[config.mk]
export PLATFORM = asap7
export DESIGN_NAME = data_mem_ctrl_flat
export DESIGN_NICKNAME = d
export VERILOG_FILES = /design/src/rtl/data_mem_ctrl_if.sv /design/src/rtl/data_mem_ctrl.sv /design/src/flat_wrapper.sv
export SDC_FILE = /design/constraint.sdc
export NUM_CORES = 1
export LEC_CHECK = 0
export BUFFER_PORTS_ARGS = -buffer_cell BUFx2_ASAP7_75t_R
export CAP_MARGIN = 20
export CORE_MARGIN = 1
export CORE_UTILIZATION = 43
export CORNER = BC
export CTS_BUF_LIST = BUFx2_ASAP7_75t_R
export DETAILED_ROUTE_END_ITERATION = 12
export PLACE_DENSITY = 0.73
export SYNTH_ARGS = -nofsm -noshare
export SYNTH_HDL_FRONTEND = slang
export SYNTH_SLANG_ARGS = --single-unit
export TNS_END_PERCENT = 100
[constraint.sdc]
# times in ps, capacitances in fF
create_clock -name clk -period 190 [get_ports clk]
set_clock_uncertainty 5 [all_clocks]
set_input_delay 28.5 -clock clk [delete_from_list [all_inputs] [get_ports clk]]
set_output_delay 28.5 -clock clk [all_outputs]
set_load 1 [all_outputs]
[src/rtl/data_mem_ctrl_if.sv]
// Bus bundle between the CPU load/store stage, the data RAM and data_mem_ctrl.
// slave  : the controller's view. It takes CPU requests and RAM read data, and drives
//          the responses and the RAM control.
// master : the environment's view (CPU plus RAM). It drives requests and RAM read data.
// Signals:
//   req_*  CPU request channel (valid/ready handshake, we, size, sext, byte addr, wdata)
//   rsp_*  completion channel (one-cycle valid, load data, misalignment error)
//   mem_*  single-port 16-bit RAM port (ce, oce, wre, reset, word addr, din, dout)
interface data_mem_ctrl_if #(
  parameter int unsigned ADDR_W = 10
) ();
  logic              req_valid;
  logic              req_ready;
  logic              req_we;
  logic              req_size;
  logic              req_sext;
  logic [ADDR_W:0]   req_addr;
  logic [15:0]       req_wdata;

  logic              rsp_valid;
  logic [15:0]       rsp_rdata;
  logic              rsp_err;

  logic              mem_ce;
  logic              mem_oce;
  logic              mem_wre;
  logic              mem_reset;
  logic [ADDR_W-1:0] mem_ad;
  logic [15:0]       mem_din;
  logic [15:0]       mem_dout;

  modport slave (
    input  req_valid, req_we, req_size, req_sext, req_addr, req_wdata, mem_dout,
    output req_ready, rsp_valid, rsp_rdata, rsp_err,
    output mem_ce, mem_oce, mem_wre, mem_reset, mem_ad, mem_din
  );

  modport master (
    output req_valid, req_we, req_size, req_sext, req_addr, req_wdata, mem_dout,
    input  req_ready, rsp_valid, rsp_rdata, rsp_err,
    input  mem_ce, mem_oce, mem_wre, mem_reset, mem_ad, mem_din
  );
endinterface

[src/rtl/data_mem_ctrl.sv]
// Load/store initiator for the 16-bit single-port data RAM.
// Serves byte/halfword loads and stores from the CPU; byte stores are a read-modify-write
// because the RAM only writes whole halfwords. Misaligned halfword accesses complete
// immediately with an error and never touch the RAM.
// Ports:
//   clk    system clock, rising edge
//   rst_n  asynchronous active-low reset
//   bus    data_mem_ctrl_if.slave: CPU req/rsp channels and the RAM port
// Parameters:
//   ADDR_W RAM word-address width (CPU byte address is ADDR_W+1 bits)
//   RD_LAT RAM read latency, 1 (bypass) or 2 (output-registered)
module data_mem_ctrl #(
  parameter int unsigned ADDR_W = 10,
  parameter int unsigned RD_LAT = 1
) (
  input logic             clk,
  input logic             rst_n,
  data_mem_ctrl_if.slave  bus
);

  typedef enum logic [1:0] {StIdle, StRd, StWait, StWr} state_e;

  // WAIT lasts RD_LAT cycles; wait_q marks the last of them when RD_LAT is 2.
  localparam logic WaitLast = (RD_LAT == 2);

  state_e            state_q, state_d;
  logic              we_q, we_d;
  logic              size_q, size_d;
  logic              sext_q, sext_d;
  logic              lane_q, lane_d;
  logic [7:0]        wbyte_q, wbyte_d;
  logic              wait_q, wait_d;
  logic              mem_ce_q, mem_ce_d;
  logic              mem_wre_q, mem_wre_d;
  logic [ADDR_W-1:0] mem_ad_q, mem_ad_d;
  logic [15:0]       mem_din_q, mem_din_d;
  logic              rsp_valid_q, rsp_valid_d;
  logic [15:0]       rsp_rdata_q, rsp_rdata_d;
  logic              rsp_err_q, rsp_err_d;

  logic       accept;
  logic       misalign;
  logic [7:0] rd_byte;

  assign accept   = bus.req_valid && (state_q == StIdle);
  assign misalign = bus.req_size && bus.req_addr[0];
  assign rd_byte  = lane_q ? bus.mem_dout[15:8] : bus.mem_dout[7:0];

  always_comb begin
    state_d     = state_q;
    we_d        = we_q;
    size_d      = size_q;
    sext_d      = sext_q;
    lane_d      = lane_q;
    wbyte_d     = wbyte_q;
    wait_d      = 1'b0;
    mem_ad_d    = mem_ad_q;
    mem_din_d   = mem_din_q;
    rsp_valid_d = 1'b0;
    rsp_rdata_d = rsp_rdata_q;
    rsp_err_d   = 1'b0;

    unique case (state_q)
      StIdle: begin
        if (accept) begin
          we_d    = bus.req_we;
          size_d  = bus.req_size;
          sext_d  = bus.req_sext;
          lane_d  = bus.req_addr[0];
          wbyte_d = bus.req_wdata[7:0];
          if (misalign) begin
            rsp_valid_d = 1'b1;
            rsp_err_d   = 1'b1;
          end else begin
            mem_ad_d = bus.req_addr[ADDR_W:1];
            if (bus.req_we && bus.req_size) begin
              mem_din_d = bus.req_wdata;
              state_d   = StWr;
            end else begin
              state_d = StRd;
            end
          end
        end
      end
      StRd: state_d = StWait;
      StWait: begin
        if (wait_q == WaitLast) begin
          if (we_q) begin
            // Byte store: keep the untouched lane from the RAM, replace the other.
            mem_din_d = lane_q ? {wbyte_q, bus.mem_dout[7:0]} : {bus.mem_dout[15:8], wbyte_q};
            state_d   = StWr;
          end else begin
            rsp_valid_d = 1'b1;
            rsp_rdata_d = size_q ? bus.mem_dout : {{8{sext_q & rd_byte[7]}}, rd_byte};
            state_d     = StIdle;
          end
        end else begin
          wait_d = 1'b1;
        end
      end
      StWr: begin
        rsp_valid_d = 1'b1;
        state_d     = StIdle;
      end
      default: state_d = StIdle;
    endcase

    // RAM strobes are registered, so they follow the state being entered.
    mem_ce_d  = (state_d == StRd) || (state_d == StWr);
    mem_wre_d = (state_d == StWr);
  end

  always_ff @(posedge clk or negedge rst_n) begin
    if (!rst_n) begin
      state_q     <= StIdle;
      we_q        <= 1'b0;
      size_q      <= 1'b0;
      sext_q      <= 1'b0;
      lane_q      <= 1'b0;
      wbyte_q     <= '0;
      wait_q      <= 1'b0;
      mem_ce_q    <= 1'b0;
      mem_wre_q   <= 1'b0;
      mem_ad_q    <= '0;
      mem_din_q   <= '0;
      rsp_valid_q <= 1'b0;
      rsp_rdata_q <= '0;
      rsp_err_q   <= 1'b0;
    end else begin
      state_q     <= state_d;
      we_q        <= we_d;
      size_q      <= size_d;
      sext_q      <= sext_d;
      lane_q      <= lane_d;
      wbyte_q     <= wbyte_d;
      wait_q      <= wait_d;
      mem_ce_q    <= mem_ce_d;
      mem_wre_q   <= mem_wre_d;
      mem_ad_q    <= mem_ad_d;
      mem_din_q   <= mem_din_d;
      rsp_valid_q <= rsp_valid_d;
      rsp_rdata_q <= rsp_rdata_d;
      rsp_err_q   <= rsp_err_d;
    end
  end

  assign bus.req_ready = (state_q == StIdle);
  assign bus.rsp_valid = rsp_valid_q;
  assign bus.rsp_rdata = rsp_rdata_q;
  assign bus.rsp_err   = rsp_err_q;
  assign bus.mem_ce    = mem_ce_q;
  assign bus.mem_oce   = 1'b1;
  assign bus.mem_wre   = mem_wre_q;
  assign bus.mem_reset = 1'b0;
  assign bus.mem_ad    = mem_ad_q;
  assign bus.mem_din   = mem_din_q;

endmodule

[src/flat_wrapper.sv]
// flat-port wrapper written by rule: the top's interface ports become plain ports
module data_mem_ctrl_flat 
#(
  parameter int unsigned ADDR_W = 10,
  parameter int unsigned RD_LAT = 1
)
  (clk, rst_n, bus_req_valid, bus_req_we, bus_req_size, bus_req_sext, bus_req_addr, bus_req_wdata, bus_mem_dout, bus_req_ready, bus_rsp_valid, bus_rsp_rdata, bus_rsp_err, bus_mem_ce, bus_mem_oce, bus_mem_wre, bus_mem_reset, bus_mem_ad, bus_mem_din);
  data_mem_ctrl_if #(.ADDR_W(ADDR_W)) bus_i ();
  input logic clk;
  input logic rst_n;
  input wire logic [$bits(bus_i.req_valid)-1:0] bus_req_valid;
  input wire logic [$bits(bus_i.req_we)-1:0] bus_req_we;
  input wire logic [$bits(bus_i.req_size)-1:0] bus_req_size;
  input wire logic [$bits(bus_i.req_sext)-1:0] bus_req_sext;
  input wire logic [$bits(bus_i.req_addr)-1:0] bus_req_addr;
  input wire logic [$bits(bus_i.req_wdata)-1:0] bus_req_wdata;
  input wire logic [$bits(bus_i.mem_dout)-1:0] bus_mem_dout;
  output wire logic [$bits(bus_i.req_ready)-1:0] bus_req_ready;
  output wire logic [$bits(bus_i.rsp_valid)-1:0] bus_rsp_valid;
  output wire logic [$bits(bus_i.rsp_rdata)-1:0] bus_rsp_rdata;
  output wire logic [$bits(bus_i.rsp_err)-1:0] bus_rsp_err;
  output wire logic [$bits(bus_i.mem_ce)-1:0] bus_mem_ce;
  output wire logic [$bits(bus_i.mem_oce)-1:0] bus_mem_oce;
  output wire logic [$bits(bus_i.mem_wre)-1:0] bus_mem_wre;
  output wire logic [$bits(bus_i.mem_reset)-1:0] bus_mem_reset;
  output wire logic [$bits(bus_i.mem_ad)-1:0] bus_mem_ad;
  output wire logic [$bits(bus_i.mem_din)-1:0] bus_mem_din;
  assign bus_i.req_valid = bus_req_valid;
  assign bus_i.req_we = bus_req_we;
  assign bus_i.req_size = bus_req_size;
  assign bus_i.req_sext = bus_req_sext;
  assign bus_i.req_addr = bus_req_addr;
  assign bus_i.req_wdata = bus_req_wdata;
  assign bus_i.mem_dout = bus_mem_dout;
  assign bus_req_ready = bus_i.req_ready;
  assign bus_rsp_valid = bus_i.rsp_valid;
  assign bus_rsp_rdata = bus_i.rsp_rdata;
  assign bus_rsp_err = bus_i.rsp_err;
  assign bus_mem_ce = bus_i.mem_ce;
  assign bus_mem_oce = bus_i.mem_oce;
  assign bus_mem_wre = bus_i.mem_wre;
  assign bus_mem_reset = bus_i.mem_reset;
  assign bus_mem_ad = bus_i.mem_ad;
  assign bus_mem_din = bus_i.mem_din;
  data_mem_ctrl #(.ADDR_W(ADDR_W), .RD_LAT(RD_LAT)) u_core (.clk(clk), .rst_n(rst_n), .bus(bus_i));
endmodule
## Word-level counts from Yosys, hierarchy flattened

Index checks and enable logic that the tools add are counted.
Widths: inputs -> output; s select.

| word-level totals | value |
|---|---|
| word-level logic and storage cells | 61 |
| bits in registers | 61 |

| operators by class | value |
|---|---|
| reduce and logical (&&, ||, !) cells | 10 |
| mux-type cells | 23 |
| eq/ne operators | 10 |
| bitwise logic cells | 4 |

Operator list:

| operator | count |
|---|---|
| $mux 16 | 7 |
| $pmux 16 s2 | 1 |
| $mux 2 | 5 |
| $mux 8 | 1 |
| $pmux 2 s4 | 1 |
| $mux 1 | 7 |
| $eq 2x2->1 const B | 3 |
| $ne 2x1->1 const B | 3 |
| $reduce_and 3->1 | 2 |
| $reduce_and 6->1 | 1 |
| $eq 2x1->1 const B | 2 |
| $ne 2x2->1 const B | 2 |
| $logic_and 1x1->1 | 3 |
| $not 1->1 | 3 |
| $pmux 1 s3 | 1 |
| $logic_not 2->1 | 1 |
| $reduce_and 2->1 | 1 |
| $reduce_bool 2->1 | 1 |
| $and 1x1->1 | 1 |
| $logic_or 1x1->1 | 1 |

## Depth between registers and ports, before layout

Gate-level depths: netlist of the first run.

| logic depth | value |
|---|---|
| word-level depth | 7 |
| depth in mapped cells | 8 |

## Worst setup path after synthesis of the first run

No wires, ideal clock.

| timing | value |
|---|---|
| path type | register to register |
| from | reg u_core.state_q[1] |
| to | reg u_core.rsp_rdata_q[0] (netlist: u_core.bus.rsp_rdata[0]) |
| stages on the path, launching flop included | 7 |
| data required time | 169.9 ps |
| clock period less this slack | 184.8 ps |
| path buffers | 1 |
| slack | 5.2 ps |
| arrival | 164.7 ps |
| cell sequence | DFFASRHQNx1 -> INVx2 -> AND2x2 -> AND3x1 -> BUFx6f -> OA211x2 -> AOI21x1 |

| on the way | value |
|---|---|
| longest elaborated chain between the ends | 2 |

Ends and longest elaborated chain:

| item | line | text |
|---|---|---|
| start: declaration | data_mem_ctrl.sv:26 | `state_e state_q, state_d;` |
| start signal: assignment | data_mem_ctrl.sv:115 | `state_q <= StIdle;` |
| start signal: assignment | data_mem_ctrl.sv:130 | `state_q <= state_d;` |
| $eq 2x2->1 | data_mem_ctrl.sv:63 | `unique case (state_q)` |
| $reduce_and 3->1 (no line) | n/a |  |
| end signal: assignment | data_mem_ctrl.sv:142 | `rsp_rdata_q <= rsp_rdata_d;` |
| end: declaration | data_mem_ctrl.sv:38 | `logic [15:0] rsp_rdata_q, rsp_rdata_d;` |

Every way passes these cells.
A chain may end at the register's enable or synchronous reset.

## Worst setup path in the final report of the first run

| timing | value |
|---|---|
| from | reg u_core.state_q[0] |
| to | reg u_core.rsp_rdata_q[5] (netlist: u_core.bus.rsp_rdata[5]) |

Same word-level chain as after synthesis.

==> flow_metrics.py, run 1 <==
metrics = {
    "timing": {
        "fin_setup_tns_ps": 0,
        "finalHoldViolations": 0,
        "finalSetupViolCount": 0,
        "worst_pin_slew_ps": 62.5,
        "max_freq_mhz": 5460,
        "rsz0062_at_grt": "false",
        "maxSlewViolCount": 0,
        "slew-limit-headroom_pct": 80.5,
        "period_minus_slack_ps": 183,
        "fin_crit_sh_pct": 96.4,
    },
    "cts": {
        "cts_buffers": 9,
        "clkTransAtPathRegs_ps": 21,
        "cts_tree": "done",
        "cts_num_sinks": 60,
        "insertion_delay_ps": 45,
        "cts_root_buf": "BUFx2",
        "cts_resized": 0,
        "cts_buffer_depth": 2,
        "h-tree-depth": 3,
    },
    "routing": {
        "wl_m3_um": 468,
        "drt-vias-per-instance": 5.89,
        "drt_iter0_markers": 93,
        "routedWlPerCell_um": 1.64,
        "drc": 0,
        "first_pass_iters": 2,
        "vias": 3730,
        "ant_nets": 0,
        "totalWireLength_mm": 1.04,
        "dr_wl_m4_um": 132,
        "m2Wirelength_um": 375,
    },
    "pwr": {
        "cellPowerDensity_mw_per_mm2": 42100,
        "leakage_uw": 0.0299,
        "ir_drop_v": 0.0116,
    },
    "grt": {
        "grt_pass1_vias": 3445,
        "grt_max_degree": 28,
        "grt-ovfl-total": 0,
        "grt_pass1_wl_mm": 1.63,
        "track_usage_pct": 8.37,
    },
    "place": {
        "dp_hpwl_um": 795,
        "placed_cell_area_um2": 58.5,
        "gp_congestion": 0.562,
        "port_buffers": 95,
    },
    "critical_path": {
        "reg2reg_from": "u_core.state_q[0]$_DFF_PN0_",
        "crit_path_top_delay_cell": "DFFASRHQNx1",
        "path_class": "register to register",
        "startpoint": "u_core.state_q[0]$_DFF_PN0_",
        "cp_top_family": "compound AO/OA/AOI/OAI gates",
        "cp.buffers_inverters": 1,
        "cp_cell_sequence": "BUFx6f, AND2x2, AND3x1, OA211x2, AOI21x1",
        "start_kind": "register",
        "arrival_ps": 209,
        "cp_slowest_stage_delay_ps": 45,
        "endpoint_kind": "register",
        "required_ps": 216,
        "cp_max_fo": 16,
    },
    "floorplan": {
        "fp.dieW_um": 12.4,
        "pin_count": 98,
        "start_util_pct": 43.8,
        "rows": 38,
        "die_h_um": 12.4,
        "die_area_um2": 154,
        "coreArea_um2": 106,
    },
    "final_layout": {
        "final_nets": 601,
        "drive_above_1_share_pct": 42.5,
        "diodes": 0,
        "syn2layout_area_growth_pct": 35.0,
        "final_area_um2": 62.9,
    },
    "job": {
        "cap_violations": 0,
    },
    "worst_hold_path": {
        "hold_path.class": "primary input to register",
        "min-delay-start": "bus_req_wdata[3]",
    },
    "yosys": {
        "synth_top_area_cell": "DFFASRHQNx1",
        "syn_area_per_cell_um2": 0.136,
        "syn_inst": 343,
        "synth_top_area_share_pct": 48.9,
        "synth.area.top_cells": "DFFASRHQNx1, OA211x2, AO21x1",
        "yosysWarnings": 1,
        "yosysSeqAreaShare_pct": 48.9,
        "syn_area_um2": 46.6,
        "synth_cell_type_count": 24,
        "ys_seq_elements": 60,
    },
    "run_status": {
        "status": "finished clean",
    },
}
kinds of logic (layout without fill, tap and decap cells):
group	count (synthesis)	in the layout	share of synthesized area (%)
other	2	62	0.188
AO/OA/AOI/OAI	110	110	25.6
flip-flops	60	60	48.9
buffers and inverters	98	252	11.4
AND/OR/NAND/NOR	73	73	14.0
cell usage in the layout, fill, tap and decap left out, drive strengths merged:
master and n:
BUF 170, INV 82, TIEHI 61, DFFASRHQN 60, AO21 44, OA211 32, NAND2 24, AOI21 19
NOR2 18, AND2 14, OR3 10, OA21 7, AOI211 7, AND3 5, AND4 1, OR2 1
OAI21 1, TIELO 1
path summary, 6_finish.rpt:
path	endpoint	slack, ps	cells past startpoint
worst max-delay path	u_core.bus.rsp_rdata[5]$_DFFE_PN0P_	7	5
worst min-delay path	u_core.wbyte_q[3]$_DFFE_PN0P_	3	3
worst max register to register	u_core.bus.rsp_rdata[5]$_DFFE_PN0P_	7	5
worst min register to register	u_core.bus.rsp_rdata[14]$_DFFE_PN0P_	34	1
max in group asynchronous	u_core.wbyte_q[6]$_DFFE_PN0P_	149	3
min in group asynchronous	u_core.wbyte_q[2]$_DFFE_PN0P_	4	3
tightest hold or removal path: cells and delay by family:
| family | cells | cell delay, ps |
|---|---|---|
| AOI/OAI and AO/OA | 1 | 14 |
| buffers and inverters | 2 | 23 |
cells in the mapped netlist:
cell	instances
BUFx3	6
TIELOx1	1
AND3x1	5
INVx2	3
AND2x2	14
DFFASRHQNx1	60
AOI211x1	7
AO21x2	3
OR3x2	1
OR3x1	9
OAI21x1	1
NAND2x2	2
NAND2x1	22
INVx1	75
BUFx2	10
AND4x1	1
OA21x2	7
OR2x2	1
BUFx6f	4
NOR2x1	18
AOI21x1	19
AO21x1	41
TIEHIx1	1
OA211x2	32
stage by stage:
stage | util [%] | worst slack, ps | std cells | total power (uW) | hold slack (ps)
after floorplan | - | 5.20 | 403 | 2000 | 6.60
after global placement | 55.0 | 5.97 | 574 | 2350 | 34.4
after detailed placement | 55.0 | 4.42 | 574 | 2370 | 34.5
after CTS | 57.8 | 0.291 | 615 | 2630 | 0.0275
after global routing | 59.1 | 1.59 | 633 | 2750 | 0.375
final | 59.1 | 6.85 | 633 | 2650 | 2.83
final cells by class:
| cell class | instances | area (um^2) |
|---|---|---|
| Tap cell | 76 | 2.22 |
| Timing Repair Buffer | 158 | 12.2 |
| Sequential cell | 60 | 22.7 |
| Clock inverter | 4 | 0.233 |
| Inverter | 78 | 3.46 |
| Multi-Input combinational cell | 183 | 18.4 |
| Tie cell | 62 | 2.71 |
| Clock buffer | 12 | 0.875 |
| Fill cell | 599 | 43.5 |
metal layers:
metal | global-route usage, % | share of wire (%) | up-vias
M1 | - | - | 1454
M2 | 19.1 | 36 | 1961
M3 | 15.2 | 45 | 252
M4 | 3.82 | 13 | 63
M5 | 3.65 | 5.6 | 0
M6 | 0 | 0 | 0
M7 | 0 | 0 | -
state kept, by name (all words and copies together) (netlist names):
name and cells:
u_core.bus.rsp_rdata 16, u_core.wait_q 1, u_core.bus.mem_wre 1, u_core.bus.rsp_valid 1
u_core.wbyte_q 8, u_core.sext_q 1, u_core.size_q 1, u_core.bus.rsp_err 1
u_core.bus.mem_din 16, u_core.lane_q 1, u_core.bus.mem_ad 10, u_core.we_q 1
u_core.state_q 2
report_power, final:
part	leakage (uW)	internal [uW]	switching, uW	total (uW)
logic	0.0223	736	688	1420
clock network	0.000652	89.2	168	257
registers	0.00699	804	159	964
total	0.0299	1630	1020	2650
repair_timing:
item,4_1_cts,5_1_grt
endpoints found under the hold margin,37,15
hold buffers,25,15
setup buffers,0,3
setup endpoints to repair,0,26
Note: power is estimated with default switching activity, not from simulation.
==> run 2: changes to the inputs <==
- PLACE_DENSITY: 0.73 -> 0.71
==> flow_metrics.py, run 2 (synthesis gave the netlist of run 1 again) <==
metrics = {
    "run_status": {
        "status": "finished clean",
    },
    "floorplan": {
        "fp.dieW_um": 12.4,
        "rows": 38,
        "start_util_pct": 43.8,
        "die_h_um": 12.4,
        "die_area_um2": 154,
        "coreArea_um2": 106,
        "pin_count": 98,
    },
    "pwr": {
        "power_frac_clock_pct": 9.7,
        "ir_drop_v": 0.0128,
        "p_sw_share_pct": 38.7,
        "intPower_uw": 1620,
        "cellPowerDensity_mw_per_mm2": 42000,
        "leakage_uw": 0.0299,
        "power_frac_seq_pct": 36.8,
        "p_comb_share_pct": 53.5,
        "total_power_uw": 2650,
        "power.switching_uw": 1020,
    },
    "critical_path": {
        "cp.buffers_inverters": 2,
        "cp_cell_sequence": "INVx2, AND4x1, OAI21x1, BUFx6f, AOI211x1, AO21x1",
        "endpoint_kind": "register",
        "reg2reg_depth": 6,
        "rr_endpoint": "u_core.bus.mem_din[7]$_DFFE_PN0P_",
        "arrival_ps": 213,
        "path_class": "register to register",
        "reg2reg_setup_slack_ps": 5,
        "cp_slowest_stage_delay_ps": 56,
        "crit_path_top_delay_cell": "DFFASRHQNx1",
        "required_ps": 217,
        "cp_top_family": "flip-flops",
        "cp_max_fo": 9,
        "reg2reg_from": "u_core.state_q[1]$_DFF_PN0_",
        "start_kind": "register",
    },
    "cts": {
        "cts_num_sinks": 60,
        "cts_buffer_depth": 2,
        "cts_buffers": 9,
        "cts_tree": "done",
        "h-tree-depth": 3,
        "clkTransAtPathRegs_ps": 24,
        "cts_root_buf": "BUFx2",
        "insertion_delay_ps": 45,
    },
    "place": {
        "gp_congestion": 0.539,
        "dp_hpwl_um": 771,
        "port_buffers": 95,
        "dp_cells": 572,
    },
    "timing": {
        "maxSlewViolCount": 0,
        "finalHoldViolations": 0,
        "period_minus_slack_ps": 185,
        "worst_pin_slew_ps": 101,
        "finalSetupViolCount": 0,
        "rsz0062_at_grt": "true",
        "slew-limit-headroom_pct": 68.3,
        "max_freq_mhz": 5400,
        "fin_crit_sh_pct": 97.5,
    },
    "routing": {
        "m2Wirelength_um": 380,
        "first_pass_iters": 4,
        "drt_iter0_markers": 101,
        "ant_nets": 0,
        "drc": 0,
        "wl_m3_um": 480,
        "dr_wl_m4_um": 111,
        "vias": 3714,
        "totalWireLength_mm": 1.03,
        "routedWlPerCell_um": 1.62,
        "drt-vias-per-instance": 5.83,
    },
    "final_layout": {
        "fin_util_pct": 59.3,
        "syn2layout_area_growth_pct": 35.4,
        "mostFrequentLayoutCell": "BUFx2",
        "diodes": 0,
        "n_fill_cell": 639,
        "regArea_um2": 22.7,
        "final_cell_mix": "BUFx2, INVx1, TIEHIx1",
        "multi_input_area_um2": 18.4,
        "drive_above_1_share_pct": 43.1,
        "final_nets": 605,
        "layout.cells.non_filler": 637,
    },
    "worst_hold_path": {
        "hold_path.class": "primary input to asynchronous set/reset pin",
    },
    "grt": {
        "grt_pass1_wl_mm": 1.62,
        "grt-ovfl-total": 0,
        "track_usage_pct": 8.34,
        "grt_pass1_vias": 3466,
        "grt_max_degree": 61,
    },
    "job": {
        "cap_violations": 0,
    },
}
## run 2: per-layer routing
metal / vias to the layer above / global-route usage (%) / part of all wire (%)
M1: 1462 / - / -
M2: 1970 / 18.7 / 37
M3: 217 / 15.7 / 46
M4: 65 / 3.37 / 11
M5: 0 / 3.57 / 6.0
M6: 0 / 0 / 0
M7: - / 0 / 0
## run 2: power groups by stage
stage          clock [uW]  sequential [uW]  combinational (uW)
6_report              258              973                1420
5_1_grt               279              986                1490
4_1_cts               262              977                1390
2_1_floorplan           0              955                1050
3_5_place_dp            0              991                1370
3_3_place_gp            0              988                1350
## run 2: area by class of cell
cell class                      count  share of cell area, %
Sequential cell                    60                   36.1
Multi-Input combinational cell    183                   29.3
Timing Repair Buffer              162                   19.6
Inverter                           78                   5.48
Tie cell                           62                   4.30
Tap cell                           76                   3.52
Clock buffer                       10                   1.16
Clock inverter                      6                  0.601
## run 2: how the worst max path moves through the flow
| stage | startpoint | endpoint | depth (start not counted) |
|---|---|---|---|
| finish | u_core.state_q[1]$_DFF_PN0_ | u_core.bus.mem_din[7]$_DFFE_PN0P_ | 6 |
| global route | u_core.state_q[1]$_DFF_PN0_ | u_core.bus.mem_din[5]$_DFFE_PN0P_ | 6 |
| CTS | u_core.state_q[1]$_DFF_PN0_ | u_core.bus.rsp_rdata[4]$_DFFE_PN0P_ | 5 |
| detailed placement | u_core.state_q[1]$_DFF_PN0_ | u_core.bus.rsp_rdata[2]$_DFFE_PN0P_ | 5 |
| global placement | u_core.state_q[1]$_DFF_PN0_ | u_core.bus.rsp_rdata[0]$_DFFE_PN0P_ | 5 |
| floorplan | u_core.state_q[1]$_DFF_PN0_ | u_core.bus.rsp_rdata[0]$_DFFE_PN0P_ | 6 |
## run 2: worst min-delay path, stage by stage
cell and delay (ps):
BUFx2 10, BUFx2 12, BUFx6f 23
## run 2: per-stage QoR
stage / setup TNS (ps) / setup slack, ps / instance area, um^2 / hold slack [ps]
after global routing: -7.41 / -2.53 / 63.0 / 0.222
after CTS: 0 / 0.323 / 61.8 / 0.146
after floorplan: 0 / 5.20 / 49.2 / 6.60
after detailed placement: 0 / 6.64 / 58.3 / 34.6
after global placement: 0 / 7.61 / 58.3 / 34.3
final: 0 / 4.67 / 63.0 / 0.567
## run 2: what timing repair did
action                     CTS  global route
resized for setup            0             2
hold endpoints to repair    79            12
setup buffers                0             3
hold buffers                33            12
setup endpoints to repair    0            25
